<file path="config.mk">
export PLATFORM = ihp-sg13g2
export DESIGN_NAME = smart_light_ctrl_mc
export DESIGN_NICKNAME = d
export VERILOG_FILES = /design/src/rtl/smart_light_ctrl_mc.sv
export SDC_FILE = /design/constraint.sdc
export NUM_CORES = 1
export LEC_CHECK = 0
export BUFFER_PORTS_ARGS = -buffer_cell sg13g2_buf_2
export CORE_ASPECT_RATIO = 0.9
export CORE_MARGIN = 20
export CORE_UTILIZATION = 65
export DETAILED_ROUTE_END_ITERATION = 10
export MAX_ROUTING_LAYER = Metal4
export PLACE_DENSITY_LB_ADDON = 0.2
export SETUP_SLACK_MARGIN = 0.05
export SLEW_MARGIN = 15
export SYNTH_ARGS = -nofsm -noshare
export SYNTH_HDL_FRONTEND = slang
export SYNTH_SLANG_ARGS = --single-unit
</file>
<file path="constraint.sdc">
create_clock -name clk_i -period 3.75 [get_ports clk_i]
set_input_delay 0.5625 -clock clk_i [delete_from_list [all_inputs] [get_ports clk_i]]
set_output_delay 0.5625 -clock clk_i [all_outputs]
set_load 0.01 [all_outputs]
</file>
<file path="src/rtl/smart_light_ctrl_mc.sv">
// ---------------------------------------------------------------------------
// smart_light_ctrl_mc
//
// Multi-channel lighting controller. Each of the N_CH channels runs its own
// four-state lamp FSM (AUTO_OFF, AUTO_ON, MAN_OFF, MAN_ON). Mode and light
// buttons are edge-detected, a presence hold timer keeps AUTO lamps lit for
// HOLD_CYC cycles after their sensor drops, a global all-off forces every
// channel into MAN_OFF, and a registered count of lit lamps is provided.
//
// Optional feature macro: SLC_MAN_TIMEOUT_EN
//   When defined, a channel left idle in MANUAL for MAN_TIMEOUT_CYC cycles
//   reverts to AUTO as if its mode button had been pressed.
//
// Ports
//   clk_i         system clock
//   rst_i         synchronous active-high reset
//   btn_mode_i    per-channel mode button (level, pre-synchronised)
//   btn_light_i   per-channel light toggle button (level, pre-synchronised)
//   sensor_i      per-channel presence&dark sensor (1 = want light)
//   all_off_i     global off request, sampled every cycle
//   lamp_o        per-channel lamp drive (1 = on)
//   manual_o      per-channel manual-mode indicator
//   auto_on_o     per-channel "AUTO and lamp on" indicator
//   lamps_on_o    registered count of lit lamps, one cycle behind lamp_o
// ---------------------------------------------------------------------------
module smart_light_ctrl_mc #(
    parameter int N_CH            = 4,
    parameter int HOLD_CYC        = 1000,
    parameter int MAN_TIMEOUT_CYC = 60000
) (
    input  logic                        clk_i,
    input  logic                        rst_i,
    input  logic [N_CH-1:0]             btn_mode_i,
    input  logic [N_CH-1:0]             btn_light_i,
    input  logic [N_CH-1:0]             sensor_i,
    input  logic                        all_off_i,
    output logic [N_CH-1:0]             lamp_o,
    output logic [N_CH-1:0]             manual_o,
    output logic [N_CH-1:0]             auto_on_o,
    output logic [$clog2(N_CH+1)-1:0]   lamps_on_o
);

    localparam int CW = $clog2(N_CH + 1);
    localparam int HW = (HOLD_CYC > 0) ? $clog2(HOLD_CYC + 1) : 1;
    localparam logic [HW-1:0] HOLD_LD = HW'(HOLD_CYC);

    typedef enum logic [1:0] {
        AUTO_OFF = 2'd0,
        AUTO_ON  = 2'd1,
        MAN_OFF  = 2'd2,
        MAN_ON   = 2'd3
    } state_e;

    state_e            state_q [N_CH];
    state_e            state_d [N_CH];
    logic [HW-1:0]     hold_q  [N_CH];
    logic [HW-1:0]     hold_d  [N_CH];
    logic [N_CH-1:0]   btnMode_q;
    logic [N_CH-1:0]   btnLight_q;
    logic [N_CH-1:0]   modeRise;
    logic [N_CH-1:0]   lightRise;
    logic [N_CH-1:0]   lamp_q;
    logic [N_CH-1:0]   manual_q;
    logic [N_CH-1:0]   autoOn_q;
    logic [CW-1:0]     lampsOn_q;
    logic [CW-1:0]     lampCount;

`ifdef SLC_MAN_TIMEOUT_EN
    localparam int IW = (MAN_TIMEOUT_CYC > 0) ? $clog2(MAN_TIMEOUT_CYC + 1) : 1;
    localparam logic [IW-1:0] IDLE_LAST = IW'(MAN_TIMEOUT_CYC - 1);

    logic [IW-1:0]     idle_q  [N_CH];
    logic [IW-1:0]     idle_d  [N_CH];
`endif

    // The button history registers reset to 1, so a button already held
    // down when reset releases is not mistaken for a fresh press.
    assign modeRise  = btn_mode_i  & ~btnMode_q;
    assign lightRise = btn_light_i & ~btnLight_q;

    // Next-state logic for every channel. Priority, highest first:
    // all-off, mode press, light press, then sensor / hold / idle timing.
    // A light press arriving together with a mode press is simply dropped.
    always_comb begin
        for (int i = 0; i < N_CH; i++) begin
            state_d[i] = state_q[i];
            hold_d[i]  = hold_q[i];
`ifdef SLC_MAN_TIMEOUT_EN
            idle_d[i]  = '0;
`endif
            if (all_off_i) begin
                state_d[i] = MAN_OFF;
                hold_d[i]  = '0;
            end else if (modeRise[i]) begin
                if (state_q[i] == AUTO_OFF || state_q[i] == AUTO_ON) begin
                    state_d[i] = MAN_OFF;
                    hold_d[i]  = '0;
                end else if (sensor_i[i]) begin
                    state_d[i] = AUTO_ON;
                    hold_d[i]  = HOLD_LD;
                end else begin
                    state_d[i] = AUTO_OFF;
                    hold_d[i]  = '0;
                end
            end else begin
                case (state_q[i])
                    AUTO_OFF: begin
                        if (sensor_i[i]) begin
                            state_d[i] = AUTO_ON;
                            hold_d[i]  = HOLD_LD;
                        end
                    end
                    AUTO_ON: begin
                        // Counter only counts down while the sensor is low
                        // and turns the lamp off once it has reached zero.
                        if (sensor_i[i]) begin
                            hold_d[i] = HOLD_LD;
                        end else if (hold_q[i] != '0) begin
                            hold_d[i] = hold_q[i] - 1'b1;
                        end else begin
                            state_d[i] = AUTO_OFF;
                        end
                    end
                    default: begin
                        if (lightRise[i]) begin
                            state_d[i] = (state_q[i] == MAN_ON) ? MAN_OFF : MAN_ON;
`ifdef SLC_MAN_TIMEOUT_EN
                        end else if (idle_q[i] == IDLE_LAST) begin
                            // Idle too long: leave MANUAL exactly like a mode press.
                            if (sensor_i[i]) begin
                                state_d[i] = AUTO_ON;
                                hold_d[i]  = HOLD_LD;
                            end else begin
                                state_d[i] = AUTO_OFF;
                                hold_d[i]  = '0;
                            end
                        end else begin
                            idle_d[i] = idle_q[i] + 1'b1;
`endif
                        end
                    end
                endcase
            end
        end
    end

    // Population count of the lamp register feeding the registered total.
    always_comb begin
        lampCount = '0;
        for (int i = 0; i < N_CH; i++) begin
            lampCount = lampCount + CW'(lamp_q[i]);
        end
    end

    // All state lives here. The per-channel outputs are registered copies of
    // the next-state decode, so they always agree with state_q, while
    // lampsOn_q counts the already-registered lamps and lags by one cycle.
    always_ff @(posedge clk_i) begin
        if (rst_i) begin
            for (int i = 0; i < N_CH; i++) begin
                state_q[i] <= AUTO_OFF;
                hold_q[i]  <= '0;
`ifdef SLC_MAN_TIMEOUT_EN
                idle_q[i]  <= '0;
`endif
            end
            btnMode_q  <= '1;
            btnLight_q <= '1;
            lamp_q     <= '0;
            manual_q   <= '0;
            autoOn_q   <= '0;
            lampsOn_q  <= '0;
        end else begin
            for (int i = 0; i < N_CH; i++) begin
                state_q[i]  <= state_d[i];
                hold_q[i]   <= hold_d[i];
`ifdef SLC_MAN_TIMEOUT_EN
                idle_q[i]   <= idle_d[i];
`endif
                lamp_q[i]   <= (state_d[i] == AUTO_ON) || (state_d[i] == MAN_ON);
                manual_q[i] <= (state_d[i] == MAN_OFF) || (state_d[i] == MAN_ON);
                autoOn_q[i] <= (state_d[i] == AUTO_ON);
            end
            btnMode_q  <= btn_mode_i;
            btnLight_q <= btn_light_i;
            lampsOn_q  <= lampCount;
        end
    end

    assign lamp_o     = lamp_q;
    assign manual_o   = manual_q;
    assign auto_on_o  = autoOn_q;
    assign lamps_on_o = lampsOn_q;

endmodule

</file>
==> reports/qor.yml, run 1 <==
fill_cells: 429
drc: 0
cts_sinks: 63
synth-simple-area-share_pct: 25.1
layout_min_cycle_time_ns: 1.54
grt.overflow.total: 0
worstPathRequired_ns: 3.19
synthDominantCellAreaShare_pct: 44.8
yosysMostFrequentCell: "dfrbpq_1"
postCtsHoldBufs: 0
first_global_vias: 3390
report.final.slew_viol_count: 0
clk_latency_ns: 0.33
grt_max_degree: 17
drv_cap: 0
end_kind: "output port"
worstHoldPathType: "flop to flop"
pre_cts_slack_ns: 2.12
relSlewSlack_pct: 86.2
powerDensity_nw_per_um2: 209
yosys.cell_types.count: 32
metal2Wirelength_mm: 6.33
totalWireLength_mm: 12.1
crit_type: "flop to output port"
clock_skew_ns: 0.00286
pin_count: 30
antenna_cells: 0
setup_viol_count_final: 0
start_util_pct: 67.5
status: "finished, violations left"
vias: 3469
post_cts_resized: 0
cts_buffers: 17
critPathLaunchType: "flop"
syn2layout_area_growth_pct: 14.1
dr_wl_metal3_mm: 5.14
worst_slew_pin_slew_ns: 0.346
cts_setup_buffers: 0
period_share_pct: 41.0
muxShareOfSynthArea_pct: 0.264
fin_ws_ns: 2.21
hold_viol_final: 0
antenna_found_initial: 0
via_per_inst: 6.22
placementRows: 25
avgRoutedWirePerCell_um: 21.7
synthTopCellsByCount: "dfrbpq_1 (63), a21oi_1 (60), o21ai_1 (47)"
die_area_um2: 20400
dieWidth_um: 148
cts.clk_slew.worst_paths_ns: 0.03
tapCellCount: 0
yosysWarnings: 1
io_buffer_count: 29
rsz0062_at_grt: "false"
synth_area_um2: 6890
synthTopCellsByArea: "dfrbpq_1 (45%), a21oi_1 (7.9%), o21ai_1 (6.2%)"
setup_tns_ns: 0
cts_tree: "built"
dr.pass1.iters: 4
ys_ff_latch: 63
gp_congestion: 0.626
drt_iter0_drc: 320
dp_hpwl_mm: 9.22
synthCells: 465
synth_comb_area_leader: "simple AND/OR/NAND/NOR gates"
violations: "fanout limit"
peakVddDrop_uv: 2270
fp.dieH_um: 138
synth-seq-area-share_pct: 44.8
drv_fanout: 1
p_leak_nw: 195
fmax_mhz: 651
nets: 574
wl_metal4_um: 663
arrival_ns: 0.97
core_area_um2: 10200
ant_nets: 0
yosysTopAreaCell: "dfrbpq_1"
layout-drive-gt1-share_pct: 8.78
grt_use_total_pct: 11.5
synth_compound_area_share_pct: 19.9
syn_area_per_cell_um2: 14.8
grt_pass1_wl_mm: 19.9
regArea_um2: 3090
cts-root-buf: "buf_4"
worstPathMaxFanout: 6
clock_path_buffers: 2
h-tree-depth: 4
synth_xor_area_share_pct: 4.43
ys.flop_type: "dfrbpq_1"
multi_input_area_um2: 3430
==> power breakdown <==
part	switching, mW	internal [mW]
sequential	0.0195	0.940
clock	0.181	0.322
combinational	0.110	0.0693
total	0.311	1.33
==> worst paths after layout <==
path                               startpoint  cells after the start           end  slack (ns)
worst max register to register   hold_q[0][3]                      5  hold_q[0][5]        2.26
worst min register to register   hold_q[1][4]                      2  hold_q[1][4]        0.32
worst max-delay path            state_q[1][0]                      3     lamp_o[1]        2.21
worst min-delay path             hold_q[1][4]                      2  hold_q[1][4]        0.32
==> placed cells by master, fill, tap and decap left out, drive strengths merged <==
cell type / n
or3: 4
o21ai: 47
nor4: 10
xor2: 7
and3: 3
xnor2: 14
nor2b: 11
nand4: 4
mux2: 1
a221oi: 7
nand2b: 16
and4: 2
or4: 3
and2: 16
nor2: 36
a21o: 20
nor3: 19
dfrbpq: 63
nand3b: 2
a21oi: 61
or2: 16
buf: 68
a22oi: 3
nand2: 23
nand3: 26
inv: 13
tiehi: 63
==> final cells by class <==
type	count	area share, %
sequential	63	39.3
tie	63	5.82
multi-input combinational	351	43.6
timing repair buffer	51	5.38
clock inverter	1	0.0693
clock buffer	17	4.99
inverter	12	0.832
==> flip-flops by register name, summed over array words and instances, names as in the netlist <==
name        count
hold_q         40
state_q         5
auto_on_o       4
btnLight_q      4
btnMode_q       4
lamps_on_o      3
manual_o        2
lamp_o          1
==> cells by family (layout without fill, tap and decap cells) <==
family	after synthesis	after routing
AND/OR/NAND/NOR	191	191
AO/OA/AOI/OAI	138	138
flip-flops	63	63
buffers and inverters	50	81
XOR/XNOR	21	21
other	1	63
multiplexers	1	1
==> per-layer routing <==
layer   GRT usage [%]  part of all wire (%)  up-vias
Metal5              -                     0        -
Metal4              0                   5.5        0
Metal3           12.7                    42      161
Metal2           21.6                    52     1516
Metal1              -                     -     1792
==> critical path: stages (launching register included) <==
cell	delay [ns]
dfrbpq_1	0.22
buf_1	0.15
buf_1	0.16
buf_2	0.12
==> stage by stage <==
| stage | power, mW | hold slack (ns) | utilization [%] | area [µm²] | std cells |
|---|---|---|---|---|---|
| 2_1_floorplan | 1.10 | 0.275 | - | 7340 | 527 |
| 3_3_place_gp | 1.13 | 0.297 | 73.1 | 7460 | 540 |
| 3_5_place_dp | 1.14 | 0.311 | 73.1 | 7460 | 540 |
| 4_1_cts | 1.65 | 0.321 | 77.0 | 7850 | 558 |
| 5_1_grt | 1.70 | 0.334 | 77.0 | 7850 | 558 |
| 6_report | 1.64 | 0.320 | 77.0 | 7850 | 558 |
Power figures use the tool's default switching activity.
==> inputs of run 2 (changes only) <==
Settings changed: CORE_UTILIZATION 65 to 54.
Clock period 3.75 ns to 1.4 ns, I/O delays scaled along.
==> run 2 against run 1 <==
Net effect:
- the run still ends with fanout limit unresolved
- setup slack got worse by 2.1 ns
- cell count rose by 2.3%
- total power increased to 2.7 times the previous value
- combinational power rose to 2.8 times the previous value
- flip-flop and latch count unchanged
- via count decreased by 2.2%
- sequential power rose to 2.7 times the previous value
- global-route usage is 1.7 points lower
- wire length decreased by 1.3%
- die area rose by 14%
- highest routed layer unchanged
==> reports/qor.yml, run 2 (same netlist as run 1, synthesis figures left out) <==
drt_iter0_drc: 235  # was 320
io_buffer_count: 29  # unchanged
worstPathCellList: "nor4_1 > nand3_1 > a21o_1 > a221oi_1 > nor3_1"  # was buf_1 > buf_1 > buf_2
worstHoldPathType: "primary input to flop"  # was flop to flop
setup_tns_ns: 0  # unchanged
cp_top_family: "simple AND/OR/NAND/NOR gates"  # was buffers and inverters
clock_path_buffers: 2  # unchanged
vias: 3394  # was 3,469
grt_pass1_wl_mm: 19.4  # was 19.9 mm
report.final.slew_viol_count: 0  # unchanged
slowest_delay_ns: 0.25  # was 0.22 ns
h-tree-depth: 4  # unchanged
p_leak_nw: 300  # was 195 nW
grt_util_metal4_pct: 0  # unchanged
grt_use_total_pct: 9.90  # was 11.5%
placementRows: 27  # was 25
dr.pass1.iters: 4  # unchanged
totalWireLength_mm: 12.0  # was 12.1 mm
cts_tree: "built"  # unchanged
via_per_inst: 5.94  # was 6.22
setup_viol_count_final: 0  # unchanged
status: "finished, violations left"  # unchanged
dr_wl_metal3_mm: 5.41  # was 5.14 mm
report.power.total_mw: 4.42  # was 1.64 mW
metal2Wirelength_mm: 6.27  # was 6.33 mm
pin_count: 30  # unchanged
dp_hpwl_mm: 8.95  # was 9.22 mm
drc: 0  # unchanged
fill_cells: 602  # was 429
end_kind: "flop"  # was output port
worstPathMaxFanout: 6  # unchanged
drv_fanout: 1  # unchanged
syn2layout_area_growth_pct: 15.7  # was 14.1%
largest_registers: "hold_q x40, state_q x5"  # unchanged
crit_type: "flop to flop"  # was flop to output port
antenna_found_initial: 0  # unchanged
nets: 587  # was 574
cts-root-buf: "buf_4"  # unchanged
fmax_mhz: 762
fp.dieH_um: 147  # was 138 µm
relSlewSlack_pct: 86.9  # was 86.2%
avgRoutedWirePerCell_um: 21.0  # was 21.7 µm
layout_min_cycle_time_ns: 1.31
powerDensity_nw_per_um2: 555  # was 209 nW/µm²
final_cell_mix: "dfrbpq_1 (63), tiehi (63), a21oi_1 (60), o21ai_1 (47), nor2_1 (36)"  # unchanged
antenna_cells: 0  # unchanged
hold_viol_final: 0  # unchanged
period_share_pct: 93.7
grt_max_degree: 17  # unchanged
rsz0062_at_grt: "true"  # was false
wl_metal4_um: 306  # was 663 µm
first_global_vias: 3352  # was 3,390
tapCellCount: 0  # unchanged
worst_slew_pin_slew_ns: 0.328  # was 0.346 ns
place_inst: 550  # was 540
grt_use_metal3_pct: 11.4  # was 12.7%
cts.clk_slew.worst_paths_ns: 0.03  # about the same
gp_congestion: 0.631  # was 0.626
dieWidth_um: 159  # was 148 µm
clock_skew_ns: 0.00373  # was 0.00286 ns
grtUsagemetal2_pct: 17.8  # was 21.6%
start_util_pct: 56.9  # was 67.5%
peakVddDrop_uv: 12400  # was 2270 µV
core_area_um2: 12100  # was 10,200 µm²
cts_buffers: 17  # unchanged
clk_latency_ns: 0.34  # was 0.33 ns
critical_path_buf_inv_count: 0  # was 3
layout-drive-gt1-share_pct: 9.28  # was 8.78%
regMostFlops: "hold_q"  # unchanged
largest_register_ffs: 40  # unchanged
stdcell_count: 571  # was 558
ant_nets: 0  # unchanged
violations: "fanout limit"  # unchanged
grt.overflow.total: 0  # unchanged
cts_sinks: 63  # unchanged
die_area_um2: 23400  # was 20,400 µm²
worstPathRequired_ns: 1.62  # was 3.19 ns
critPathSlowestCell: "nor4_1"  # was dfrbpq_1
arrival_ns: 1.53  # was 0.97 ns
critPathLaunchType: "flop"  # unchanged
drv_cap: 0  # unchanged
busiest_layer: "Metal2"  # unchanged
==> run 2: changes by cell type in the layout (fill, tap and decap cells not counted), sizes merged <==
cell  change
buf      +13
==> run 2: final timing paths <==
path / slack, ns / to / cells after the start / startpoint
setup / recovery: 0.09 / hold_q[0][5] / 5 / hold_q[0][7]
setup reg to reg: 0.09 / hold_q[0][5] / 5 / hold_q[0][7]
hold reg to reg: 0.32 / hold_q[1][9] / 2 / hold_q[1][9]
hold / removal: 0.05 / btnLight_q[3] / 2 / btn_light_i[3]
==> run 2: power by group <==
part	switching [mW]	internal, mW
clock network	0.493	0.862
registers	0.0503	2.52
logic	0.296	0.199
==> run 2: through the flow <==
step	hold slack (ns)	cell area (µm²)	setup slack, ns	utilization, %
6_report	0.0532	7970	0.0881	65.8
5_1_grt	0.0243	7970	0.0357	65.8
2_1_floorplan	0.275	7340	0.185	-
3_3_place_gp	0.294	7530	0.142	62.3
3_5_place_dp	0.310	7530	0.0941	62.3
4_1_cts	0.0409	7930	0.0738	65.5
==> run 2: per-layer routing <==
layer	part of all wire, %	vias to the layer above
Metal4	2.6	0
Metal3	45	82
Metal1	-	1819
Metal2	52	1493
Metal5	0	-
==> run 2: worst register-to-register path: cells and delay by family, from the launching register on <==
kind	cells	stage delay [ns]
AOI/OAI and AO/OA	2	0.40
DFF	1	0.22
and+or+nand+nor	3	0.57
==> run 2: timing repair <==
action | in CTS | in global routing
setup endpoints to repair | 0 | 11
gates resized for setup | 0 | 1
hold buffers | 0 | 0
setup buffers | 0 | 3
==> run 2: area by class of cell <==
type                            instances  area [µm²]  share of cell area, %
Clock buffer                           17         392                   4.92
Clock inverter                          1        5.44                 0.0683
Inverter                               12        65.3                  0.820
Multi-Input combinational cell        351        3440                   43.1
Sequential cell                        63        3090                   38.7
Tie cell                               63         457                   5.74
Timing Repair Buffer                   64         523                   6.56
